==> config.mk <==
export PLATFORM = asap7
export DESIGN_NAME = mod_inverse_serial
export DESIGN_NICKNAME = d
export VERILOG_FILES = /design/src/rtl/mod_inverse_serial_pkg.sv /design/src/rtl/mod_inverse_serial_sub.sv /design/src/rtl/mod_inverse_serial.sv
export SDC_FILE = /design/constraint.sdc
export NUM_CORES = 1
export LEC_CHECK = 0
export ABC_CLOCK_PERIOD_IN_PS = 454
export BUFFER_PORTS_ARGS = -buffer_cell BUFx4_ASAP7_75t_R
export CAP_MARGIN = 20
export CORE_ASPECT_RATIO = 1.25
export CORE_UTILIZATION = 63
export CORNER = BC
export CTS_BUF_LIST = BUFx4_ASAP7_75t_R
export CTS_CLUSTER_SIZE = 25
export DETAILED_ROUTE_END_ITERATION = 16
export GPL_ROUTABILITY_DRIVEN = 0
export PLACE_DENSITY_LB_ADDON = 0.1
export SLEW_MARGIN = 20
export SYNTH_ARGS = -nofsm -noshare
export SYNTH_HDL_FRONTEND = slang
export SYNTH_SLANG_ARGS = --single-unit
==> constraint.sdc <==
# times in ps, capacitances in fF
create_clock -name clk -period 454 [get_ports clk]
set_input_delay 22.7 -clock clk [delete_from_list [all_inputs] [get_ports clk]]
set_output_delay 22.7 -clock clk [all_outputs]
set_load 5 [all_outputs]
==> src/rtl/mod_inverse_serial_pkg.sv <==
// Shared definitions for the serial modular inverter: FSM state encoding
// and the default operand width.
package mod_inverse_serial_pkg;

    localparam int DEFAULT_W = 4;

    typedef enum logic [2:0] {
        IDLE,
        CHECK,
        HALVE_U,
        HALVE_V,
        SUB,
        FINISH
    } state_t;

endpackage

==> src/rtl/mod_inverse_serial_sub.sv <==
// Modular subtract z = (x - y) mod p for operands already reduced into [0, p-1].
module mod_sub_p #(
    parameter int W = 4
) (
    input  logic [W:0]   x,
    input  logic [W:0]   y,
    input  logic [W-1:0] p,
    output logic [W:0]   z
);

    logic         w_borrow;
    logic [W:0]   w_diff;

    // Wrapping arithmetic at W+1 bits is exact because the true result fits in [0, p-1].
    assign w_borrow = (x < y);
    assign w_diff   = x - y;
    assign z        = w_borrow ? (w_diff + {1'b0, p}) : w_diff;

endmodule

==> src/rtl/mod_inverse_serial.sv <==
// Serial binary extended-Euclid inverter: inv = a^-1 mod p, one FSM step per clock.
module mod_inverse_serial
    import mod_inverse_serial_pkg::*;
#(
    parameter int W = DEFAULT_W
) (
    input  logic         clk,
    input  logic         load,
    input  logic         start,
    input  logic [W-1:0] a,
    input  logic [W-1:0] p,
    output logic [W-1:0] inv,
    output logic         busy,
    output logic         done,
    output logic         err
);

    state_t       r_state, w_state_next;
    logic [W-1:0] r_u, r_v, r_p, r_a, r_inv;
    logic [W-1:0] w_u_next, w_v_next, w_p_next, w_a_next, w_inv_next;
    logic [W:0]   r_x1, r_x2, w_x1_next, w_x2_next;
    logic         r_err, w_err_next;

    logic [W:0]       w_x1_plus, w_x2_plus, w_x1_half, w_x2_half;
    logic [1:0][W:0]  w_opnd;
    logic [1:0][W:0]  w_sub;
    logic             w_u_one, w_v_one, w_any_zero;

    // w_sub[0] = (x1 - x2) mod p, w_sub[1] = (x2 - x1) mod p
    assign w_opnd = {r_x2, r_x1};
    generate
        for (genvar gi = 0; gi < 2; gi++) begin : g_sub
            mod_sub_p #(.W(W)) u_sub (
                .x (w_opnd[gi]),
                .y (w_opnd[1-gi]),
                .p (r_p),
                .z (w_sub[gi])
            );
        end
    endgenerate

    // Halving mod p: odd values get p added first so the shift is exact.
    assign w_x1_plus  = r_x1[0] ? (r_x1 + {1'b0, r_p}) : r_x1;
    assign w_x2_plus  = r_x2[0] ? (r_x2 + {1'b0, r_p}) : r_x2;
    assign w_x1_half  = w_x1_plus >> 1;
    assign w_x2_half  = w_x2_plus >> 1;

    assign w_u_one    = (r_u == W'(1));
    assign w_v_one    = (r_v == W'(1));
    assign w_any_zero = (r_u == '0) || (r_v == '0);

    always_comb begin
        w_state_next = r_state;
        w_u_next     = r_u;
        w_v_next     = r_v;
        w_x1_next    = r_x1;
        w_x2_next    = r_x2;
        w_p_next     = r_p;
        w_a_next     = r_a;
        w_inv_next   = r_inv;
        w_err_next   = r_err;

        case (r_state)
            IDLE: begin
                if (start) begin
                    w_u_next     = a;
                    w_v_next     = p;
                    w_x1_next    = (W+1)'(1);
                    w_x2_next    = '0;
                    w_p_next     = p;
                    w_a_next     = a;
                    w_err_next   = 1'b0;
                    w_state_next = CHECK;
                end
            end
            CHECK: begin
                if ((r_a == '0) || (r_a >= r_p)) begin
                    w_err_next   = 1'b1;
                    w_inv_next   = '0;
                    w_state_next = FINISH;
                end else begin
                    w_state_next = HALVE_U;
                end
            end
            HALVE_U: begin
                // inv is loaded on the way into FINISH so it is already valid while done is high.
                if (w_u_one || w_v_one) begin
                    w_inv_next   = w_u_one ? r_x1[W-1:0] : r_x2[W-1:0];
                    w_state_next = FINISH;
                end else if (w_any_zero) begin
                    // Only reachable with a non-prime modulus sharing a factor with a.
                    w_err_next   = 1'b1;
                    w_inv_next   = '0;
                    w_state_next = FINISH;
                end else if (!r_u[0]) begin
                    w_u_next  = r_u >> 1;
                    w_x1_next = w_x1_half;
                end else begin
                    w_state_next = HALVE_V;
                end
            end
            HALVE_V: begin
                if (w_u_one || w_v_one) begin
                    w_inv_next   = w_u_one ? r_x1[W-1:0] : r_x2[W-1:0];
                    w_state_next = FINISH;
                end else if (w_any_zero) begin
                    w_err_next   = 1'b1;
                    w_inv_next   = '0;
                    w_state_next = FINISH;
                end else if (!r_v[0]) begin
                    w_v_next  = r_v >> 1;
                    w_x2_next = w_x2_half;
                end else begin
                    w_state_next = SUB;
                end
            end
            SUB: begin
                if (r_u >= r_v) begin
                    w_u_next  = r_u - r_v;
                    w_x1_next = w_sub[0];
                end else begin
                    w_v_next  = r_v - r_u;
                    w_x2_next = w_sub[1];
                end
                w_state_next = HALVE_U;
            end
            FINISH: begin
                w_state_next = IDLE;
            end
            default: begin
                w_state_next = IDLE;
            end
        endcase
    end

    always_ff @(posedge clk) begin
        if (load) begin
            r_state <= IDLE;
            r_u     <= '0;
            r_v     <= '0;
            r_x1    <= '0;
            r_x2    <= '0;
            r_p     <= '0;
            r_a     <= '0;
            r_inv   <= '0;
            r_err   <= 1'b0;
        end else begin
            r_state <= w_state_next;
            r_u     <= w_u_next;
            r_v     <= w_v_next;
            r_x1    <= w_x1_next;
            r_x2    <= w_x2_next;
            r_p     <= w_p_next;
            r_a     <= w_a_next;
            r_inv   <= w_inv_next;
            r_err   <= w_err_next;
        end
    end

    assign inv  = r_inv;
    assign err  = r_err;
    assign busy = (r_state != IDLE);
    assign done = (r_state == FINISH);

endmodule

**Word level (Yosys, flattened, before mapping)**

Cells that the tools add are included.

- Register bits after elaboration: 34
- Memories kept: 0
- Memory bits (read-only): 0
- Bits in writable memories: 0
- Input port bits: 11
- Latch bits: 0

- $mul: 0
- Equality and inequality tests: 22
- Bitwise logic cells: 0
- Add/subtract/negate cells: 8
- Magnitude comparators: 4
- Divide/modulo/power cells: 0
- Shift-type cells: 0
- Muxes and demuxes: 47
- Reduce and logical (&&, ||, !) cells: 21

Operators with widths:

| cell | count |
|---|---|
| two-way mux 5 bit | 14 |
| two-way mux 4 bit | 14 |
| case mux 5 bit (3 select lines) | 2 |
| two-way mux 3 bit | 8 |
| case mux 4 bit (3 select lines) | 2 |
| inequality test 2 bit, second input constant | 11 |
| adder 5 x 4 -> 5 bit | 4 |
| case mux 3 bit (5 select lines) | 1 |
| AND reduction 5 bit | 3 |
| zero test 4 bit | 3 |
| AND reduction 6 bit | 2 |
| nonzero test 3 bit | 4 |
| less-than comparator 5 bit | 2 |
| subtractor 5 bit | 2 |
| == test 4 x 1 -> 1 bit, second input constant | 2 |
| >= comparator 4 bit | 2 |
| inequality test 4 bit, second input constant | 2 |
| case mux 4 bit (2 select lines) | 1 |
| subtractor 4 bit | 2 |
| == test 3 x 2 -> 1 bit, second input constant | 2 |
| == test 3 bit, second input constant | 2 |
| AND reduction 3 bit | 2 |
| two-way mux 1 bit | 4 |
| == test 3 x 1 -> 1 bit, second input constant | 1 |
| 8 further kinds | 10 |

**Depth between registers and ports, before layout**

Gate-level depths: netlist of run 1.

- Word-level depth: 6
- Depth in mapped cells: 14

**Hierarchy**

A second synthesis of run 1 with hierarchy kept.

- Cells, all modules: 418
- Area, all modules: 50.228 sq um

Modules (own cells, without submodules):

| module | area each (sq um) | times used | cells each |
|---|---|---|---|
| mod_inverse_serial | 37.675 | 1 | 305 |
| mod_sub_p at g_sub[1].u_sub | 6.882 | 1 | 66 |
| mod_sub_p at g_sub[0].u_sub | 5.672 | 1 | 47 |

**Worst setup path before layout of run 1**

OpenSTA, ideal clock, no wires.

- Kind: reg2reg
- Start point: register r_x1[1]
- End point: register r_x2[3]
- Library setup time: 15.2 ps
- Stages on the path, launching flop included: 13
- Buffers on the path: 0
- Clock period less this slack: 389.3 ps
- Slack: 64.7 ps
- Arrival: 374.1 ps
- Data required time: 438.8 ps
- Cells stage by stage: DFFHQNx1 -> INVx1 -> FAx1 -> XOR2x2 -> OAI22x1 -> FAx1 -> INVx1 -> FAx1 -> AO21x1 -> OAI21x1 -> AND4x1 -> OR3x1 -> OA211x2

- Cells in the longest elaborated chain, start to end: 5
- Elaborated cells between the ends (all ways): 6
- Those cells by class: add/sub (2); order compare (1); mux (3)

RTL lines:

| item | RTL line | source |
|---|---|---|
| from (decl) | mod_inverse_serial.sv:21 | `logic [W:0] r_x1, r_x2, w_x1_next, w_x2_next;` |
| from (signal assigned) | mod_inverse_serial.sv:151 | `r_x1 <= w_x1_next;` |
| subtractor 5 bit | mod_inverse_serial_sub.sv:16 | `assign w_diff = x - y;` |
| adder 5 x 4 -> 5 bit | mod_inverse_serial_sub.sv:17 | `assign z = w_borrow ? (w_diff + {1'b0, p}) : w_diff;` |
| two-way mux 5 bit * | mod_inverse_serial_sub.sv:17 |  |
| two-way mux 5 bit * | mod_inverse_serial.sv:118 | `if (r_u >= r_v) begin` |
| case mux 5 bit (3 select lines) * | mod_inverse_serial.sv:63 | `case (r_state)` |
| to (signal assigned) | mod_inverse_serial.sv:152 | `r_x2 <= w_x2_next;` |
| to (decl) | mod_inverse_serial.sv:21 |  |

Mark *: on every way between the ends. The rest lies on a longest branch, timed or not. The select of a mux whose other input is x is not followed.
A chain may end at the register's enable or synchronous reset.

**Final worst setup path of run 1**

- Start point: register r_x1[0]
- End point: register r_x2[3]

Same word-level chain as after synthesis.

==> results.yml, run 1 <==
outcome:
  outcome: "finished, final reports clean"
logic_synthesis:
  synth_sequential_area_ratio: 0.2194
  postSynth.asyncResetShare: 0
  synth.avg_cell_area_sq_um: 0.1208
  post_synth_instance_area_sq_um: 45.18
  synth_common_cells: "INVx1_ASAP7_75t_R, NAND2x1_ASAP7_75t_R, DFFHQNx1_ASAP7_75t_R"
  syn_nets: 400
  cell_with_the_most_instances_after_synthesis: "INVx1_ASAP7_75t_R"
  synthDistinctLibCells: 40
  ys.flop_type: "DFFHQNx1_ASAP7_75t_R"
  netlist.area_leader.share: 0.2194
  yosysTopAreaCell: "DFFHQNx1_ASAP7_75t_R"
  ys.warnings.count: 1
  ys_ff_latch: 34
  post_synth_main_area_contributors: "DFFHQNx1_ASAP7_75t_R, NAND2x1_ASAP7_75t_R, FAx1_ASAP7_75t_R"
  netlist_instances: 374
clocking:
  post_cts_repair_resize_count: 0
  cts_buffers: 5
  cts_buffer_depth: 2
  clkSinkCount: 34
  htree_num_levels: 2
  insertion_delay_ps: 41
  clock-root-buffer: "BUFx4_ASAP7_75t_R"
  clkSlewWorstSetupHoldPaths_ps: 16
  cts_setup_buffers: 0
  tritoncts: "built"
global_routing:
  grt_pass1_wl_um: 1454
  global_route.peak_usage_layer: "M3"
  grt_util_m4: 0.02600
  grt_max_degree: 28
  global_route.usage.m2: 0.2054
  groute.usage.overall: 0.1041
  grtUsagem3: 0.2393
  remaining_global_route_overflow: 0
  first_global_vias: 3149
cells_and_area:
  nFillCells: 395
  layout-drive-gt1-share: 0.3501
  postLayoutCellArea_sq_um: 47.53
  area_growth_syn_to_layout_pct: 5.196
  final_instance_count_excl_fillers: 445
  antennaDiodeCount: 0
  nets: 404
placement:
  buffer_ports.inserted: 17
  dp.cells: 438
  hpwl_um: 678.6
  detailed_place.area_sq_um: 46.89
critical_path:
  crit_arrival_ps: 443
  crit_path_frequent_cell: "FAx1_ASAP7_75t_R"
  slowest_stage: "FAx1_ASAP7_75t_R"
  critical_path.max_fanout: 9
  critical_path_required_ps: 487
  worstSetupPathType: "reg -> reg"
  critical_path.endpoint_type: "flip-flop"
  slowest_delay_ps: 76
  worst_setup_path_start_kind: "flip-flop"
  critical_path.cell_chain: "INVx1, NAND2x1, FAx1, OAI22x1, FAx1, INVx1, FAx1, AO21x1, OAI21x1, AND4x1, OR3x1, OA211x2"
job:
  timing.max_cap.violations: 0
detailed_routing:
  detailroute.via_count: 3358
  average_detailed_routed_wire_length_per_instance_um: 2.025
  detail_route.wirelength_um: 901
  vias_per_cell: 7.546
  drc_errors: 0
  remaining_antenna_violation_count: 0
  drt_pass1_iterations: 3
  first_iter_violations: 50
power_and_ir_drop:
  power_density_mw_per_mm2: 24930
  internal_power_uw: 635.3
  leakage_nw: 31.35
  power_frac_clock: 0.055
  power.switching_uw: 549.7
  seq_power_share: 0.224
  ir_worst_vdd_mv: 4.748
  sw_frac_of_total: 0.4639
  combPwrFrac: 0.721
timing:
  final_critical_period_ps: 409.5
  slew_limit_headroom: 0.6018
  count_of_final_setup_violators: 0
  timing.fmax_ghz: 2.442
  final.hold.worst_slack_ps: 7.232
  min_period_over_period: 0.9020
  skew_ps: 2.168
  maxSlewViolCount: 0
  fin_setup_tns_ps: 0
  finalHoldViolCount: 0
  worstMarginPinSlew_ps: 127.4
  unrepaired_setup_endpoints_after_global_routing: "no"
min_path:
  hold_class: "in -> reg"
die:
  floorplan.die.width_um: 9.574
  floorplan.die_area_sq_um: 109.8
  std_cell_rows: 34
  io_pins: 18
  die_y_um: 11.47
  initial_core_util: 0.6557
  coreArea_sq_um: 68.91
==> cells by family after synthesis <==
logic type,after synthesis,synth area share
buf+inv,65,0.09100
xor+xnor,23,0.08196
compound gates,107,0.2701
fa+ha+maj,24,0.09390
flops,34,0.2194
simple gates,121,0.2436
==> worst max-delay path: cells and delay by family, from the launching register on <==
family,cells,cell delay [ps]
AND/OR/NAND/NOR,3,54
flip-flops,1,61
adder cells (fa/ha/maj),3,162
buffers and inverters,2,42
AO/OA/AOI/OAI,4,81
==> timing repair <==
| item | CTS | global route |
|---|---|---|
| endpoints found under the hold margin | 3 | 0 |
| hold buffers | 1 | 0 |
| setup endpoints to repair | 0 | 0 |
==> cell usage in the layout (no fill, tap or decap), types with 3 or more instances in the layout <==
cell,count
INVx1_ASAP7_75t_R,38
NAND2x1_ASAP7_75t_R,36
DFFHQNx1_ASAP7_75t_R,34
AO21x1_ASAP7_75t_R,32
OA211x2_ASAP7_75t_R,24
BUFx4_ASAP7_75t_R,22
AND2x2_ASAP7_75t_R,19
XNOR2x2_ASAP7_75t_R,15
AND3x1_ASAP7_75t_R,15
FAx1_ASAP7_75t_R,15
OR3x1_ASAP7_75t_R,12
OR2x2_ASAP7_75t_R,11
OA21x2_ASAP7_75t_R,9
MAJx2_ASAP7_75t_R,9
NOR2x1_ASAP7_75t_R,8
XOR2x2_ASAP7_75t_R,7
AND4x1_ASAP7_75t_R,7
OR4x1_ASAP7_75t_R,7
AO32x1_ASAP7_75t_R,7
AOI211x1_ASAP7_75t_R,7
AOI21x1_ASAP7_75t_R,6
OAI21x1_ASAP7_75t_R,6
INVx2_ASAP7_75t_R,4
AO221x1_ASAP7_75t_R,4
AOI22x1_ASAP7_75t_R,3
AO22x1_ASAP7_75t_R,3
OA22x2_ASAP7_75t_R,3
BUFx3_ASAP7_75t_R,3
==> worst paths after layout <==
path,start,to,slack (ps),cells after the start
max,r_x1[0],r_x2[3],45,12
min,a[0],r_a[0],7,2
max reg2reg,r_x1[0],r_x2[3],45,12
min reg2reg,inv[2],inv[2],43,2
==> cell type report <==
cell class,instances,area (sq um),share of cell area
repair buffers,21,2.070,0.04356
flip-flops and latches,34,9.914,0.2086
multi-input cells,275,31.16,0.6555
clock inverters,1,0.05832,0.001227
inverters,41,1.837,0.03865
clock buffers,5,0.5103,0.01074
well taps,68,1.983,0.04172
==> layer usage <==
metal,up-vias,wire (um)
M5,0,26
M6,0,0
M4,30,89
M3,201,502
M2,1848,283
M1,1279,-
M7,-,0
==> power groups by stage <==
stage	logic, mW	registers, mW	clock network, mW
4_1_cts	0.851	0.265	0.0655
2_1_floorplan	0.841	0.231	0
3_5_place_dp	0.848	0.269	0
6_report	0.854	0.266	0.0650
3_3_place_gp	0.844	0.269	0
5_1_grt	0.886	0.270	0.0690
==> sequential cells by signal, summed over array words and instances, names as in the netlist <==
signal   cells
err          1
r_p          4
r_v          4
r_x2         5
r_state      3
inv          4
r_a          4
r_u          4
r_x1         5
==> metrics by stage <==
stage | utilization | total power [mW] | setup WS, ps
finish | 0.6898 | 1.185 | 44.51
global route | 0.6898 | 1.225 | 25.77
detailed placement | 0.6805 | 1.117 | 42.91
floorplan | - | 1.072 | 64.71
global placement | 0.6805 | 1.113 | 46.35
CTS | 0.6898 | 1.181 | 45.13
Note: power is estimated with default switching activity, not from simulation.
==> run 2, diff against run 1 <==
CELL_PAD_IN_SITES_DETAIL_PLACEMENT = 1   (was not set)
CELL_PAD_IN_SITES_GLOBAL_PLACEMENT = 2   (was not set)
CORE_UTILIZATION = 41   (was 63)
==> run 2 against run 1 <==
Utilization fell by 25 points; count of clock-buffer cells in the layout rose by 2; total power is 1.8% higher; critical path depth stayed put; final cell count increased by 4.3%; routed wire length rose by 22%; worst hold slack got worse by 1.7 ps; sequential cell count did not move; sequential share of layout area shrank 0.29 points; largest cell class unchanged; highest routed layer unchanged.
==> results.yml, run 2 (synthesized netlist as in run 1, its figures left out) <==
timing:
  final.hold.worst_slack_ps: 5.576
  final_critical_period_ps: 414.1
  skew_ps: 2.179
  worst_slack_ps: 39.88
  finalHoldViolCount: 0
  maxSlewViolCount: 0
  unrepaired_setup_endpoints_after_global_routing: "no"
  timing.fmax_ghz: 2.415
  min_period_over_period: 0.9122
  count_of_final_setup_violators: 0
  worstMarginPinSlew_ps: 139.1
  slew_limit_headroom: 0.5652
  fin_setup_tns_ps: 0
power_and_ir_drop:
  seq_power_share: 0.219
  combPwrFrac: 0.716
  total_power_mw: 1.206
  power_density_mw_per_mm2: 25020
  power.switching_uw: 562.2
  sw_frac_of_total: 0.4661
  internal_power_uw: 643.8
  ir_worst_vdd_mv: 6.520
  power_frac_clock: 0.065
  leakage_nw: 31.50
clocking:
  post_cts_repair_resize_count: 0
  clkSinkCount: 34
  cts_setup_buffers: 0
  cts.hold.buffers_added: 1
  cts_buffers: 5
  clkSlewWorstSetupHoldPaths_ps: 17
  cts_buffer_depth: 2
  insertion_delay_ps: 42
  clock-root-buffer: "BUFx4_ASAP7_75t_R"
  tritoncts: "built"
  htree_num_levels: 2
detailed_routing:
  routed-wl-m4_um: 39
  vias_per_cell: 7.168
  drt_pass1_iterations: 5
  remaining_antenna_violation_count: 0
  m3_wirelength_um: 628
  detailroute.via_count: 3326
  detail_route.wirelength_um: 1099
  first_iter_violations: 102
  average_detailed_routed_wire_length_per_instance_um: 2.369
  wl_m2_um: 413
  drc_errors: 0
die:
  coreArea_sq_um: 108.5
  io_pins: 18
  floorplan.die.width_um: 11.39
  floorplan.die_area_sq_um: 156.4
  die_y_um: 13.74
  initial_core_util: 0.4166
  std_cell_rows: 43
placement:
  hpwl_um: 815.2
  buffer_ports.inserted: 17
  place_worst_setup_slack_ps: 33.77
  dp.cells: 456
  detailed_place.area_sq_um: 47.41
critical_path:
  critical_path_required_ps: 489
  worst_setup_path_start_kind: "flip-flop"
  crit_arrival_ps: 449
  critical_path.max_fanout: 9
  worstSetupPathType: "reg -> reg"
  critical_path.endpoint_type: "flip-flop"
job:
  timing.max_cap.violations: 0
cells_and_area:
  layout.cells.most_common_list: "INVx1_ASAP7_75t_R, NAND2x1_ASAP7_75t_R, DFFHQNx1_ASAP7_75t_R"
  final_instance_count_excl_fillers: 464
  nets: 404
  area_growth_syn_to_layout_pct: 6.681
  top_regs: "r_x1 x5, r_x2 x5"
  antennaDiodeCount: 0
  layout-drive-gt1-share: 0.3519
  postLayoutCellArea_sq_um: 48.20
  nFillCells: 738
  area.sequential_sq_um: 9.914
  finalCoreUtilization: 0.4444
  multi_input_area_sq_um: 31.16
  leading_cell_type_in_the_layout_fill_and_taps_excluded: "INVx1_ASAP7_75t_R"
outcome:
  outcome: "finished, final reports clean"
global_routing:
  first_global_vias: 3252
  remaining_global_route_overflow: 0
  grt_pass1_wl_um: 1733
  groute.usage.overall: 0.09042
  grt_max_degree: 28
min_path:
  hold_class: "in -> reg"
## run 2: changes by cell type in the layout (fill, tap and decap cells not counted), sizes merged
cell	delta
INV	-1
BUF	+2
## run 2: area by class of cell
class / count / area share
Clock buffer: 7 / 0.01482
Inverter: 41 / 0.03811
Multi-Input combinational cell: 275 / 0.6464
Sequential cell: 34 / 0.2057
Tap cell: 86 / 0.05203
Timing Repair Buffer: 21 / 0.04295
## run 2: routing by layer
metal,share of wire,up-vias,track usage
M1,-,1277,-
M4,0.035,19,0.01567
M6,0,0,0
M7,0,-,0
M5,0.016,0,0.01788
M2,0.38,1918,0.1865
M3,0.57,112,0.2109
## run 2: worst paths after layout
check | start | endpoint | slack, ps | cells past startpoint
worst max-delay path | r_x1[0] | r_x2[3] | 40 | 12
worst min-delay path | a[0] | r_a[0] | 6 | 2
worst max register to register | r_x1[0] | r_x2[3] | 40 | 12
worst min register to register | inv[2] | inv[2] | 43 | 2
## run 2: power by group through the flow
stage / Clock (mW) / Sequential [mW] / Combinational [mW]
floorplan: 0 / 0.231 / 0.841
global placement: 0 / 0.269 / 0.860
detailed placement: 0 / 0.269 / 0.863
CTS: 0.0795 / 0.264 / 0.866
global route: 0.0828 / 0.269 / 0.904
finish: 0.0784 / 0.264 / 0.863
## run 2: critical path: stages (launching register included)
cell                  delay (ps)
DFFHQNx1_ASAP7_75t_R          61
INVx1_ASAP7_75t_R             27
NAND2x1_ASAP7_75t_R           20
FAx1_ASAP7_75t_R              77
OAI22x1_ASAP7_75t_R           26
FAx1_ASAP7_75t_R              18
INVx1_ASAP7_75t_R             15
FAx1_ASAP7_75t_R              69
AO21x1_ASAP7_75t_R            32
OAI21x1_ASAP7_75t_R            6
AND4x1_ASAP7_75t_R            24
OR3x1_ASAP7_75t_R             11
OA211x2_ASAP7_75t_R           19
==> run 3, diff against run 2 <==
CORE_UTILIZATION = 42   (was 41)
CTS_BUF_LIST = BUFx8_ASAP7_75t_R   (was BUFx4_ASAP7_75t_R)
SYNTH_HIERARCHICAL = 1   (was not set)
SYNTH_MINIMUM_KEEP_SIZE = 0   (was not set)
==> run 3 against run 2 <==
Critical path depth is 2 higher; worst hold slack better by 1.5 ps; routed wire length is 7.0% higher; setup slack better by 31 ps; area after synthesis is 11% higher; critical endpoint is now r_x2[4]; largest cell class unchanged; largest power group unchanged.
==> results.yml, run 3 <==
global_routing:
  grt_max_degree: 26
  grt_pass1_wl_um: 1842
  first_global_vias: 3620
  remaining_global_route_overflow: 0
  groute.usage.overall: 0.08836
logic_synthesis:
  synth.avg_cell_area_sq_um: 0.1202
  post_synth_main_area_contributors: "DFFHQNx1_ASAP7_75t_R, NAND2x1_ASAP7_75t_R, AO21x1_ASAP7_75t_R"
  syn_nets: 443
  synth_common_cells: "INVx1_ASAP7_75t_R, NAND2x1_ASAP7_75t_R, AO21x1_ASAP7_75t_R"
  post_synth_instance_area_sq_um: 50.23
  cell_with_the_most_instances_after_synthesis: "INVx1_ASAP7_75t_R"
  postSynth.asyncResetShare: 0
  ys.warnings.count: 34
  synth_sequential_area_ratio: 0.1974
  synthDistinctLibCells: 46
  ys_ff_latch: 34
  yosysTopAreaCell: "DFFHQNx1_ASAP7_75t_R"
  netlist_instances: 418
  netlist.area_leader.share: 0.1974
  ys.flop_type: "DFFHQNx1_ASAP7_75t_R"
timing:
  worstMarginPinSlew_ps: 133.5
  final_critical_period_ps: 383.0
  unrepaired_setup_endpoints_after_global_routing: "no"
  finalHoldViolCount: 0
  skew_ps: 1.851
  slew_limit_headroom: 0.5827
  timing.fmax_ghz: 2.611
  maxSlewViolCount: 0
  count_of_final_setup_violators: 0
  fin_setup_tns_ps: 0
  min_period_over_period: 0.8437
power_and_ir_drop:
  ir_worst_vdd_mv: 7.149
  leakage_nw: 33.97
  power_density_mw_per_mm2: 28310
die:
  die_y_um: 14.23
  coreArea_sq_um: 115.5
  io_pins: 18
  initial_core_util: 0.4350
  floorplan.die_area_sq_um: 167.6
  floorplan.die.width_um: 11.78
  std_cell_rows: 44
clocking:
  htree_num_levels: 2
  post_cts_repair_resize_count: 0
  cts_buffer_depth: 2
  cts.hold.buffers_added: 0
  clock-root-buffer: "BUFx8_ASAP7_75t_R"
  cts_buffers: 5
  tritoncts: "built"
  clkSinkCount: 34
  clkSlewWorstSetupHoldPaths_ps: 12
  cts_setup_buffers: 0
  insertion_delay_ps: 37
critical_path:
  slowest_delay_ps: 58
  critical_path.cell_chain: "INVx1, INVx2, NOR2x1, FAx1, FAx1, INVx1, FAx1, FAx1, AND2x2, AND5x1, OR4x1, INVx1, OR3x1, AOI21x1"
  crit_path_frequent_cell: "FAx1_ASAP7_75t_R"
  critical_path_required_ps: 481
  critical_path.max_fanout: 7
  crit_arrival_ps: 410
  critical_path.endpoint_type: "flip-flop"
  worstSetupPathType: "reg -> reg"
  slowest_stage: "FAx1_ASAP7_75t_R"
  worst_setup_path_start_kind: "flip-flop"
detailed_routing:
  detail_route.wirelength_um: 1176
  detailroute.via_count: 3737
  average_detailed_routed_wire_length_per_instance_um: 2.315
  remaining_antenna_violation_count: 0
  drt_pass1_iterations: 4
  drc_errors: 0
  vias_per_cell: 7.356
  first_iter_violations: 97
cells_and_area:
  area.sequential_sq_um: 9.914
  antennaDiodeCount: 0
  layout.cells.most_common_list: "INVx1_ASAP7_75t_R, NAND2x1_ASAP7_75t_R, AO21x1_ASAP7_75t_R"
  leading_cell_type_in_the_layout_fill_and_taps_excluded: "INVx1_ASAP7_75t_R"
  area_growth_syn_to_layout_pct: 6.154
  multi_input_area_sq_um: 34.67
  finalCoreUtilization: 0.4617
  layout-drive-gt1-share: 0.3381
  nFillCells: 776
  nets: 444
  top_regs: "r_x1 x5, r_x2 x5"
outcome:
  outcome: "finished, final reports clean"
placement:
  buffer_ports.inserted: 17
  hpwl_um: 912.7
min_path:
  hold_class: "in -> reg"
job:
  timing.max_cap.violations: 0
run 3: cell count changes after synthesis, moves of 5 or more:
cell                  change
AOI221x1_ASAP7_75t_R      +6
AO221x1_ASAP7_75t_R       +7
AO221x2_ASAP7_75t_R       +8
AND3x2_ASAP7_75t_R        +5
BUFx3_ASAP7_75t_R         -7
INVx1_ASAP7_75t_R        +24
AND4x1_ASAP7_75t_R        -5
OA211x2_ASAP7_75t_R       -8
OR3x1_ASAP7_75t_R         -7
BUFx6f_ASAP7_75t_R        +5
run 3: routing by layer:
metal | global-route usage | wire length [um]
M2 | 0.1786 | 438
M3 | 0.2074 | 658
M4 | 0.01308 | 48
M5 | 0.02229 | 30
M6 | 0 | 0
M7 | 0 | 0
run 3: logic make-up (layout without fill, tap and decap cells):
kind of cell / count (synthesis) / after routing / share of synthesized area
DFF: 34 / 34 / 0.1974
buffers and inverters: 93 / 95 / 0.1123
AOI/OAI and AO/OA: 129 / 129 / 0.3173
adders and majority gates: 22 / 22 / 0.07779
xor gates and xnor gates: 25 / 25 / 0.08041
and+or+nand+nor: 115 / 115 / 0.2148
run 3: path summary, 6_finish.rpt:
| check | startpoint | end | slack [ps] | cells past startpoint |
|---|---|---|---|---|
| max reg2reg | r_x1[0] | r_x2[4] | 71 | 14 |
| min | load | r_state[2] | 7 | 2 |
| min reg2reg | inv[0] | inv[0] | 48 | 2 |
| max | r_x1[0] | r_x2[4] | 71 | 14 |
run 3: final cells by class:
type | count | area share
timing repair buffer | 18 | 0.03418
inverter | 69 | 0.05906
sequential | 34 | 0.1859
multi-input combinational | 291 | 0.6503
clock buffer | 6 | 0.01969
clock inverter | 2 | 0.002734
tap | 88 | 0.04813
run 3: where the power goes:
| part | internal [mW] | leakage, nW | switching [mW] | total (mW) |
|---|---|---|---|---|
| Combinational | 0.549 | 27.4 | 0.575 | 1.12 |
| Clock | 0.0617 | 1.01 | 0.0450 | 0.107 |
| Sequential | 0.191 | 5.51 | 0.0879 | 0.278 |
run 3: through the flow:
stage / cells / total power, mW / hold WS, ps / setup slack (ps) / instance area [sq um]
after global placement: 500 / 1.400 / 46.02 / 73.08 / 52.12
after CTS: 508 / 1.515 / 7.025 / 67.77 / 53.32
after detailed placement: 500 / 1.405 / 46.89 / 65.83 / 52.12
after floorplan: 418 / 1.342 / 28.69 / 88.65 / 50.23
final: 508 / 1.509 / 7.095 / 70.95 / 53.32
after global routing: 508 / 1.571 / 6.706 / 48.00 / 53.32
run 3: critical path: cells and delay by family, from the launching register on:
| kind | cells | cell delay [ps] |
|---|---|---|
| fa+ha+maj | 4 | 148 |
| flops | 1 | 52 |
| buf+inv | 4 | 65 |
| simple gates | 5 | 98 |
| compound gates | 1 | 9 |
